==> src/rtl/apb_arbiter.sv <==
// Two-requester round-robin arbiter driving an APB-style SETUP/ACCESS sequence,
// with a watchdog that force-completes accesses whose slave never asserts ready.
module apb_arbiter #(
  parameter int unsigned ADDR_WIDTH = 32,
  parameter int unsigned DATA_WIDTH = 32,
  parameter int unsigned TIMEOUT    = 16
) (
  input  logic                  pclk,
  input  logic                  presetn,
  input  logic                  m0_req,
  input  logic [ADDR_WIDTH-1:0] m0_addr,
  input  logic [DATA_WIDTH-1:0] m0_wdata,
  input  logic                  m0_write,
  input  logic [3:0]            m0_stb,
  output logic                  m0_done,
  output logic [DATA_WIDTH-1:0] m0_rdata,
  output logic                  m0_err,
  input  logic                  m1_req,
  input  logic [ADDR_WIDTH-1:0] m1_addr,
  input  logic [DATA_WIDTH-1:0] m1_wdata,
  input  logic                  m1_write,
  input  logic [3:0]            m1_stb,
  output logic                  m1_done,
  output logic [DATA_WIDTH-1:0] m1_rdata,
  output logic                  m1_err,
  output logic [ADDR_WIDTH-1:0] paddr,
  output logic [DATA_WIDTH-1:0] pdata,
  output logic                  pwrite,
  output logic [3:0]            pstb,
  output logic                  psel,
  output logic                  penable,
  input  logic [DATA_WIDTH-1:0] prdata,
  input  logic                  ready,
  input  logic                  perr
);

  localparam int unsigned TCNT_WIDTH = $clog2(TIMEOUT + 1);
  localparam logic [TCNT_WIDTH-1:0] TCNT_LAST = TCNT_WIDTH'(TIMEOUT - 1);

  typedef enum logic [1:0] {IDLE, SETUP, ACCESS} state_t;

  state_t                  state_q, state_d;
  logic                    last_grant_q, last_grant_d;
  logic [TCNT_WIDTH-1:0]   tcnt_q, tcnt_d;
  logic [ADDR_WIDTH-1:0]   paddr_d;
  logic [DATA_WIDTH-1:0]   pdata_d;
  logic                    pwrite_d;
  logic [3:0]              pstb_d;
  logic                    psel_d, penable_d;
  logic                    m0_done_d, m1_done_d, m0_err_d, m1_err_d;
  logic [DATA_WIDTH-1:0]   m0_rdata_d, m1_rdata_d;
  logic                    grant;
  logic                    fin;
  logic                    fin_err;
  logic [DATA_WIDTH-1:0]   fin_rdata;

  // Next-state, bus fields and completion results for the registered outputs.
  always_comb begin
    state_d      = state_q;
    last_grant_d = last_grant_q;
    tcnt_d       = tcnt_q;
    paddr_d      = paddr;
    pdata_d      = pdata;
    pwrite_d     = pwrite;
    pstb_d       = pstb;
    psel_d       = psel;
    penable_d    = penable;
    m0_done_d    = 1'b0;
    m1_done_d    = 1'b0;
    m0_err_d     = 1'b0;
    m1_err_d     = 1'b0;
    m0_rdata_d   = '0;
    m1_rdata_d   = '0;
    fin          = 1'b0;
    fin_err      = 1'b0;
    fin_rdata    = '0;
    // On a tie the port that did not win last time gets the bus.
    grant        = (m0_req && m1_req) ? ~last_grant_q : m1_req;

    unique case (state_q)
      IDLE: begin
        if (m0_req || m1_req) begin
          last_grant_d = grant;
          paddr_d      = grant ? m1_addr  : m0_addr;
          pdata_d      = grant ? m1_wdata : m0_wdata;
          pwrite_d     = grant ? m1_write : m0_write;
          pstb_d       = grant ? m1_stb   : m0_stb;
          psel_d       = 1'b1;
          penable_d    = 1'b0;
          state_d      = SETUP;
        end
      end
      SETUP: begin
        penable_d = 1'b1;
        tcnt_d    = '0;
        state_d   = ACCESS;
      end
      ACCESS: begin
        if (ready) begin
          fin       = 1'b1;
          fin_err   = perr;
          fin_rdata = pwrite ? '0 : prdata;
        end else if (tcnt_q == TCNT_LAST) begin
          fin       = 1'b1;
          fin_err   = 1'b1;
        end else begin
          tcnt_d = tcnt_q + TCNT_WIDTH'(1);
        end
      end
      default: state_d = IDLE;
    endcase

    if (fin) begin
      psel_d    = 1'b0;
      penable_d = 1'b0;
      state_d   = IDLE;
      if (last_grant_q) begin
        m1_done_d  = 1'b1;
        m1_err_d   = fin_err;
        m1_rdata_d = fin_rdata;
      end else begin
        m0_done_d  = 1'b1;
        m0_err_d   = fin_err;
        m0_rdata_d = fin_rdata;
      end
    end
  end

  // State, watchdog, grant history and all outputs register here.
  always_ff @(posedge pclk or negedge presetn) begin
    if (!presetn) begin
      state_q      <= IDLE;
      last_grant_q <= 1'b1;
      tcnt_q       <= '0;
      paddr        <= '0;
      pdata        <= '0;
      pwrite       <= 1'b0;
      pstb         <= '0;
      psel         <= 1'b0;
      penable      <= 1'b0;
      m0_done      <= 1'b0;
      m1_done      <= 1'b0;
      m0_err       <= 1'b0;
      m1_err       <= 1'b0;
      m0_rdata     <= '0;
      m1_rdata     <= '0;
    end else begin
      state_q      <= state_d;
      last_grant_q <= last_grant_d;
      tcnt_q       <= tcnt_d;
      paddr        <= paddr_d;
      pdata        <= pdata_d;
      pwrite       <= pwrite_d;
      pstb         <= pstb_d;
      psel         <= psel_d;
      penable      <= penable_d;
      m0_done      <= m0_done_d;
      m1_done      <= m1_done_d;
      m0_err       <= m0_err_d;
      m1_err       <= m1_err_d;
      m0_rdata     <= m0_rdata_d;
      m1_rdata     <= m1_rdata_d;
    end
  end

endmodule

==> config.mk <==
export PLATFORM = ihp-sg13g2
export DESIGN_NAME = apb_arbiter
export DESIGN_NICKNAME = d
export VERILOG_FILES = /design/src/rtl/apb_arbiter.sv
export SDC_FILE = /design/constraint.sdc
export NUM_CORES = 1
export LEC_CHECK = 0
export BUFFER_PORTS_ARGS = -buffer_cell sg13g2_buf_1
export CAP_MARGIN = 10
export CELL_PAD_IN_SITES_DETAIL_PLACEMENT = 1
export CELL_PAD_IN_SITES_GLOBAL_PLACEMENT = 2
export CORE_ASPECT_RATIO = 0.8
export CORE_UTILIZATION = 29
export DETAILED_ROUTE_END_ITERATION = 10
export GPL_TIMING_DRIVEN = 0
export PLACE_DENSITY = 0.86
export SLEW_MARGIN = 20
export SYNTH_ARGS = -nofsm -noshare
export SYNTH_HDL_FRONTEND = slang
export SYNTH_SLANG_ARGS = --single-unit
==> constraint.sdc <==
create_clock -name pclk -period 0.9 [get_ports pclk]
set_clock_uncertainty 0.05 [all_clocks]
set_input_delay 0.045 -clock pclk [delete_from_list [all_inputs] [get_ports pclk]]
set_output_delay 0.045 -clock pclk [all_outputs]
set_load 0.02 [all_outputs]
==> impl_metrics.yaml, run 1 <==
outcome:
  outcome: "complete, but fails checks"
  violations: "hold timing, fanout limit, setup timing"
sta:
  fmax_ghz: 0.896
  fin_hold_ws_ns: -0.00296
  hold_violations: 1
  finalSetupViolations: 146
  slew_headroom_pct: 88.3
  worst_slew_pin_slew_ns: 0.293
  fin_crit_ns: 1.12
  drv_fanout: 1
  drv_slew: 0
  finalCritPeriodShare_pct: 124
  layout_setup_ws_ns: -0.216
  rsz0062_at_grt: "true"
  fin_tns_setup_ns: -21.20
synthesis:
  synth.net_count: 875
  yosysWarningCount: 1
  yosysSeqAreaShare_pct: 55.5
  netlist_instances: 699
  ys_seq_elements: 147
  synth_cell_type_count: 26
  synth_area_um2: 13000
  syn_area_per_cell_um2: 18.6
global_route:
  grt_use_total_pct: 11.6
  grt_overflow: 0
  grt_start_max_net_pins: 17
  grt_pass1_vias: 9154
  grt_pass1_wl_um: 79300
  antenna_found_initial: 0
drt:
  wl_metal4_um: 4240
  ant_nets: 0
  drc: 0
  routed_wl_um: 55800
  vias_per_cell: 6.32
  drt-initial-drc-count: 612
  dr_total_vias: 8760
  firstDrtPassIters: 5
  metal3WireLength_um: 21100
  post_drt_wl_per_cell_um: 40.3
  wirelength_metal2_um: 30400
setup_path:
  critical_path_buf_inv_count: 5
  worstPathMaxFanout: 8
  worst_ep_required_time_ns: 1.09
  max_stage_delay_ns: 0.22
  cp-start-kind: "flop"
  crit_cells: 8
  crit_path_end_kind: "flop"
  cpMaxStageDelayCell: "dfrbpq_2"
  cp_top_family: "buffers and inverters"
  r2r.worst_path.cells: 8
  crit_chain: "buf_8 > nand2b_2 > buf_2 > nor3_2 > buf_8 > buf_16 > buf_16 > and2_1"
  crit_type: "flop to flop"
  worstPathArrival_ns: 1.31
cells_and_area:
  drive_gt1_share_pct: 16.7
  finalNetCount: 1551
  fin_util_pct: 51.8
  area_growth_pct: 74.6
  fin_area_um2: 22700
  diodes: 0
flow_run:
  maxCapViolCount: 0
floorplan:
  coreArea_um2: 43700
  die-height_um: 224
  initial_core_util_pct: 29.7
  die_area_um2: 60900
  row_count: 49
  die_width_um: 272
  io_pins: 315
  well_tap_count: 0
cts:
  cts_tree: "done"
  clockRootBuffer: "buf_8"
  clkTransAtPathRegs_ns: 0.03
  numCtsBuffers: 49
  cts.path.max_buffers: 3
  cts.sinks: 147
  cts_hold_buf: 172
  clock_latency_ns: 0.37
  htreeDepth: 5
placement:
  numPortBuffers: 311
  place.gp.congestion: 0.556
  place_worst_setup_slack_ns: -0.768
  place_area_um2: 16000
  dpl.hpwl_um: 36700
hold_path:
  holdPathStages: 4
  hold_path.class: "primary input to flop"
power:
  power_mw: 31.1
  ir_worst_vdd_mv: 58.5
  powerDensity_nw_per_um2: 1370
  power_leakage_nw: 1420
[registers in the layout (all words and copies together) (netlist names)]
signal        count
m0_rdata         32
pstb              4
state_q           2
m1_rdata         32
m1_err            1
pdata            32
pwrite            1
paddr            32
tcnt_q            5
psel              1
penable           1
m1_done           1
m0_err            1
m0_done           1
last_grant_q      1
[layout by cell type (no fill, tap or decap), drive strengths merged, types with 2 or more instances in the layout]
cell type,instances
a22oi,2
and3,2
nor3,2
nor2,7
o21ai,75
and2,135
inv,20
a221oi,73
dfrbpq,147
dlygate4sd3,172
nor2b,5
or2,2
nand2,7
nand3,2
a21oi,144
buf,584
nand2b,4
[synthesized netlist by cell type, drive strengths merged]
library cell	number	area [um2]
and2	135	1220
nor2	7	50.8
nand4	1	10.9
nand2	7	50.8
dfrbpq	147	7200
nand3	2	18.1
a21o	1	12.7
nor2b	5	49.0
and3	2	25.4
nor3	2	32.7
or2	2	18.1
inv	7	41.7
a221oi	73	1060
o21ai	75	680
a22oi	2	21.7
and4	1	14.5
buf	82	1110
a21oi	144	1310
nand2b	4	47.2
[final timing paths]
path	slack, ns	start	endpoint
min	-0.003	m1_addr[8]	paddr[8]
max reg2reg	-0.22	state_q[1]	m1_rdata[21]
min in group asynchronous	0.28	presetn	paddr[24]
min reg2reg	0.23	pdata[31]	pdata[31]
max	-0.22	state_q[1]	m1_rdata[21]
max in group asynchronous	0.10	presetn	m1_rdata[31]
[through the flow]
step                instances  hold WS (ns)
finish                   1386      -0.00296
floorplan                 699        0.0815
CTS                      1371       0.00149
detailed placement       1109         0.158
global placement         1010         0.152
global route             1386      -0.00817
[layer usage]
layer | share of wire (%) | track usage, % | vias to the layer above
Metal5 | 0.013 | 0 | -
Metal3 | 38 | 16.2 | 394
Metal2 | 55 | 30.4 | 4350
Metal4 | 7.6 | 1.29 | 4
Metal1 | - | - | 4012
[cell type report]
type,count,area (um2)
multi-input combinational,463,4750
fill,2866,21100
sequential,147,7210
clock buffer,49,1500
clock inverter,13,70.8
timing repair buffer,632,7620
inverter,7,43.5
buffer,75,1460
[tightest hold or removal path: stages]
cell	delay (ns)
buf_1	0.07
and2_1	0.09
a221oi_1	0.08
a21oi_1	0.06
[repair_timing]
item                                   in CTS  in global routing
setup endpoints to repair                 154                180
gates resized for setup                   157                 91
pin swaps                                  86                 40
endpoints found under the hold margin     146                  1
setup buffers                              30                 24
[cells by family after synthesis]
family,Yosys count,share of synthesized area [%]
compound gates,295,23.7
simple gates,168,11.9
flops,147,55.5
buf+inv,89,8.89
[report_power, final]
part / internal (mW) / total (mW) / switching, mW
logic: 5.61 / 11.2 / 5.63
registers: 11.3 / 12.0 / 0.666
clock network: 5.31 / 7.87 / 2.56
(Power assumes the default switching activity.)
==> run 2: changes to the inputs <==
--- a/config.mk
+++ b/config.mk
@@ -12,2 +12,3 @@
 export CORE_ASPECT_RATIO = 0.8
+export CORE_MARGIN = 17
 export CORE_UTILIZATION = 29
==> constraint.sdc (replaced) <==
create_clock -name pclk -period 0.9 [get_ports pclk]
set_clock_uncertainty 0.05 [all_clocks]
set_input_delay 0.18 -clock pclk [delete_from_list [all_inputs] [get_ports pclk]]
set_output_delay 0.18 -clock pclk [all_outputs]
set_load 0.02 [all_outputs]
==> run 2 against run 1 <==
Compared with the run above:
- the flow finishes with violations (fanout limit, setup timing)
- clock power grew 0.5%
- sequential power increased by 6%
- routed wire length grew 0.63%
- design area is 5.2% higher
- worst setup slack got worse by 0.032 ns
- global-route usage shrank 0.28 points
- cell count down 2.4%
- power up 8.5%
- sequential share of layout area decreased by 0.61 points
- highest routed layer is now Metal4
==> impl_metrics.yaml, run 2 (synthesis results as in run 1) <==
sta:
  drv_fanout: 1
  finalCritPeriodShare_pct: 127
  layout_setup_ws_ns: -0.247
  worst_slew_pin_slew_ns: 0.293
  hold_violations: 0
  fmax_ghz: 0.872
  fin_crit_ns: 1.15
  slew_headroom_pct: 88.3
  finalSetupViolations: 145
  drv_slew: 0
  rsz0062_at_grt: "true"
setup_path:
  worst_ep_required_time_ns: 1.09
  crit_type: "flop to flop"
  worstPathMaxFanout: 8
  worstPathArrival_ns: 1.34
  crit_path_end_kind: "flop"
  critPathLaunch: "state_q[1]"
  cp-start-kind: "flop"
  timing.rr.start: "state_q[1]"
power:
  power_leakage_nw: 1400
  p_clk_share_pct: 23.4
  p_int_mw: 24.5
  powerDensity_nw_per_um2: 1420
  ir_worst_vdd_mv: 24.1
  power_frac_comb_pct: 39.0
  p_sw_share_pct: 27.4
  switching_power_mw: 9.25
  p_seq_share_pct: 37.5
  power_mw: 33.8
cts:
  cts.sinks: 147
  clkTransAtPathRegs_ns: 0.03
  numCtsBuffers: 49
  cts_tree: "done"
  clockRootBuffer: "buf_8"
  clock_latency_ns: 0.37
  cts.path.max_buffers: 3
  htreeDepth: 5
drt:
  drc: 0
  dr_total_vias: 8684
  firstDrtPassIters: 5
  routed_wl_um: 56100
  vias_per_cell: 6.42
  post_drt_wl_per_cell_um: 41.5
  drt-initial-drc-count: 642
  ant_nets: 0
outcome:
  violations: "fanout limit, setup timing"
  outcome: "complete, but fails checks"
global_route:
  grt_pass1_vias: 8838
  grt_start_max_net_pins: 17
  grt_pass1_wl_um: 77100
  grt_use_total_pct: 11.3
  grt_overflow: 0
  antenna_found_initial: 0
placement:
  place.gp.congestion: 0.538
  numPortBuffers: 311
  place_area_um2: 16000
  dpl.hpwl_um: 36100
cells_and_area:
  diodes: 0
  drive_gt1_share_pct: 36.4
  fin_area_um2: 23800
  area_growth_pct: 83.7
  finalNetCount: 1518
  layout_commonest_cell: "buf_1"
  most-common-layout-cells: "buf_1 (286), buf_8 (211), a21oi_1 (142)"
floorplan:
  initial_core_util_pct: 29.7
  row_count: 49
  io_pins: 315
  die_width_um: 271
  die_area_um2: 60400
  die-height_um: 223
  well_tap_count: 0
  coreArea_um2: 43700
hold_path:
  hold_path.class: "primary input to flop"
  worstHoldStart: "ready"
flow_run:
  maxCapViolCount: 0
[run 2: cell count changes in the layout (fill, tap and decap cells not counted), sizes merged]
cell,previous run,this run
buf,584,619
dlygate4sd3,172,104
[run 2: layout make-up]
| class | count | area, um2 |
|---|---|---|
| fillers | 2744 | 19900 |
| clock inverters | 13 | 70.8 |
| flip-flops and latches | 147 | 7440 |
| clock buffers | 49 | 1500 |
| plain buffers | 71 | 1080 |
| inverters | 7 | 45.4 |
| multi-input cells | 463 | 4690 |
| repair buffers | 603 | 9010 |
[run 2: path summary, 6_finish.rpt]
path	end	slack, ns	cells after the start
min	tcnt_q[2]	0.04	4
max in group asynchronous	m0_rdata[6]	0.01	4
min reg2reg	paddr[14]	0.25	2
min in group asynchronous	pdata[29]	0.07	1
max	m0_rdata[18]	-0.25	8
max reg2reg	m0_rdata[18]	-0.25	8
[run 2: worst max-delay path, cell delays in order, from the launching register on]
cell and delay [ns]:
dfrbpq_2 0.22, buf_8 0.09, nand2b_2 0.09, nor3_2 0.15
buf_8 0.13, buf_16 0.08, buf_16 0.06, buf_16 0.06
and2_1 0.08
[run 2: per-layer routing]
layer	GRT usage [%]	wire (um)
Metal5	0	0
Metal4	1.06	3220
Metal3	15.9	21200
Metal2	29.9	31700
[run 2: power by group through the flow]
stage | registers [mW] | clock network, mW | logic [mW]
3_3_place_gp | 12.0 | 0 | 6.68
2_1_floorplan | 12.8 | 0 | 3.17
5_1_grt | 12.8 | 8.32 | 13.9
3_5_place_dp | 12.0 | 0 | 7.20
4_1_cts | 12.5 | 7.91 | 12.0
6_report | 12.7 | 7.91 | 13.2
[run 2: metrics by stage]
| step | setup slack, ns | utilization (%) | TNS, ns | cells | hold slack (ns) |
|---|---|---|---|---|---|
| floorplan | -0.0160 | - | -0.825 | 699 | 0.210 |
| global placement | -3.21 | 34.8 | -481.19 | 1010 | 0.220 |
| detailed placement | -0.910 | 36.5 | -148.44 | 1109 | 0.224 |
| CTS | -0.255 | 51.3 | -26.69 | 1307 | 0.00443 |
| global route | -0.283 | 54.5 | -32.71 | 1353 | 0.00860 |
| finish | -0.247 | 54.5 | -24.57 | 1353 | 0.0404 |
[run 2: repair_timing]
item,4_1_cts,5_1_grt
gates resized for setup,476,169
pin swaps,89,50
hold buffers,104,0
setup buffers,36,57
setup endpoints to repair,364,332
hold endpoints to repair,138,0
==> run 3: changes to the inputs <==
CORE_UTILIZATION = 32   (was 29)
PLACE_DENSITY = 0.9   (was 0.86)
clock period = 1.1 ns   (was 0.9 ns; I/O delays follow)
==> run 3 against run 2 <==
Compared with the run above:
- the run still ends with fanout limit, setup timing unresolved
- global-route usage fell by 0.072 points
- sequential share of layout area rose by 4.5 points
- non-clock buffer count fell by 62
==> impl_metrics.yaml, run 3 (synthesis results as in run 1) <==
sta:
  hold_violations: 0
  fin_crit_ns: 1.13
  rsz0062_at_grt: "true"
  fmax_ghz: 0.885
  finalCritPeriodShare_pct: 103
  drv_slew: 0
  fin_hold_ws_ns: 0.0122
  finalSetupViolations: 2
  layout_setup_ws_ns: -0.0294
  drv_fanout: 1
  slew_headroom_pct: 89.1
  worst_slew_pin_slew_ns: 0.275
setup_path:
  worstPathArrival_ns: 1.31
  crit_type: "flop to flop"
  crit_path_end_kind: "flop"
  worst_ep_required_time_ns: 1.28
  worstPathMaxFanout: 8
  r2r_slack_ns: -0.03
  cp-start-kind: "flop"
floorplan:
  io_pins: 315
  row_count: 47
  die-height_um: 214
  coreArea_um2: 39900
  die_width_um: 259
  well_tap_count: 0
  die_area_um2: 55500
  initial_core_util_pct: 32.5
cells_and_area:
  fill_cells: 2661
  finalNetCount: 1456
  fin_area_um2: 20200
  area_growth_pct: 55.5
  diodes: 0
  layout_commonest_cell: "buf_1"
  most-common-layout-cells: "buf_1 (386), a21oi_1 (144), dfrbpq_1 (144)"
  drive_gt1_share_pct: 14.9
drt:
  ant_nets: 0
  metal3WireLength_um: 19600
  vias_per_cell: 6.25
  drt-initial-drc-count: 498
  routed_wl_um: 48600
  wl_metal4_um: 2120
  firstDrtPassIters: 5
  wirelength_metal2_um: 26900
  post_drt_wl_per_cell_um: 37.7
  dr_total_vias: 8067
  drc: 0
outcome:
  violations: "fanout limit, setup timing"
  outcome: "complete, but fails checks"
cts:
  htreeDepth: 5
  clock_latency_ns: 0.36
  clkTransAtPathRegs_ns: 0.03
  numCtsBuffers: 49
  cts_tree: "done"
  cts.sinks: 147
  cts.path.max_buffers: 3
  clockRootBuffer: "buf_8"
global_route:
  grt_overflow: 0
  grt_pass1_vias: 8545
  grt_pass1_wl_um: 70300
  antenna_found_initial: 0
  grt_use_total_pct: 11.3
  grt_start_max_net_pins: 17
power:
  powerDensity_nw_per_um2: 1190
  power_leakage_nw: 1280
  ir_worst_vdd_mv: 12.9
placement:
  place_area_um2: 16000
  numPortBuffers: 311
  place.gp.congestion: 0.540
  dpl.hpwl_um: 35700
hold_path:
  hold_path.class: "primary input to flop"
flow_run:
  maxCapViolCount: 0
## run 3: changes by cell type in the layout (fill, tap and decap cells not counted), moves of 5 or more
| cell | delta |
|---|---|
| and2_2 | -5 |
| dfrbpq_1 | +129 |
| buf_8 | -142 |
| dfrbpq_2 | -129 |
| dlygate4sd3_1 | -7 |
| buf_16 | -15 |
| buf_1 | +100 |
| and2_1 | +5 |
## run 3: cell type report
class | instances | area [um2] | area share (%)
sequential | 147 | 7210 | 35.7
timing repair buffer | 533 | 5430 | 26.9
multi-input combinational | 463 | 4640 | 23.0
clock buffer | 49 | 1500 | 7.45
buffer | 79 | 1280 | 6.37
clock inverter | 13 | 70.8 | 0.351
inverter | 7 | 41.7 | 0.207
## run 3: per-stage QoR
step / setup WS, ns / power [mW] / instances / utilization, % / setup TNS (ns)
2_1_floorplan: 0.159 / 13.1 / 699 / - / 0
3_3_place_gp: -2.99 / 15.2 / 1010 / 38.2 / -432.43
3_5_place_dp: -0.715 / 15.6 / 1109 / 40.0 / -85.21
4_1_cts: -0.0561 / 23.6 / 1282 / 50.0 / -0.325
5_1_grt: -0.0570 / 24.9 / 1291 / 50.6 / -0.511
6_report: -0.0294 / 23.9 / 1291 / 50.6 / -0.0325
## run 3: routing by layer
metal | vias to the layer above | GRT usage [%] | part of all wire, %
Metal3 | 257 | 16.6 | 40
Metal2 | 3992 | 29.4 | 55
Metal5 | - | 0 | 0.053
Metal4 | 4 | 0.524 | 4.4
Metal1 | 3814 | - | -
## run 3: what timing repair did
action	in CTS	in global routing
gates resized for setup	111	39
pin swaps	30	30
hold buffers	98	0
setup endpoints to repair	162	135
setup buffers	14	12
endpoints found under the hold margin	130	0
## run 3: path summary, 6_finish.rpt
check / start / endpoint / cells past startpoint
worst max-delay path: state_q[1] / paddr[26] / 6
worst min-delay path: m0_wdata[2] / pdata[2] / 3
worst max register to register: state_q[1] / paddr[26] / 6
worst min register to register: pstb[3] / pstb[3] / 2
max in group asynchronous: presetn / pdata[11] / 6
min in group asynchronous: presetn / paddr[13] / 3
## run 3: worst max-delay path, cell delays in order, from the launching register on
cell,delay [ns]
dfrbpq_2,0.22
or2_2,0.18
buf_16,0.11
buf_4,0.09
buf_8,0.09
a221oi_1,0.15
a21oi_1,0.12
## run 3: power breakdown
part / switching (mW) / internal, mW
clock: 2.05 / 4.35
combinational: 4.16 / 3.59
sequential: 0.539 / 9.26
total: 6.74 / 17.2
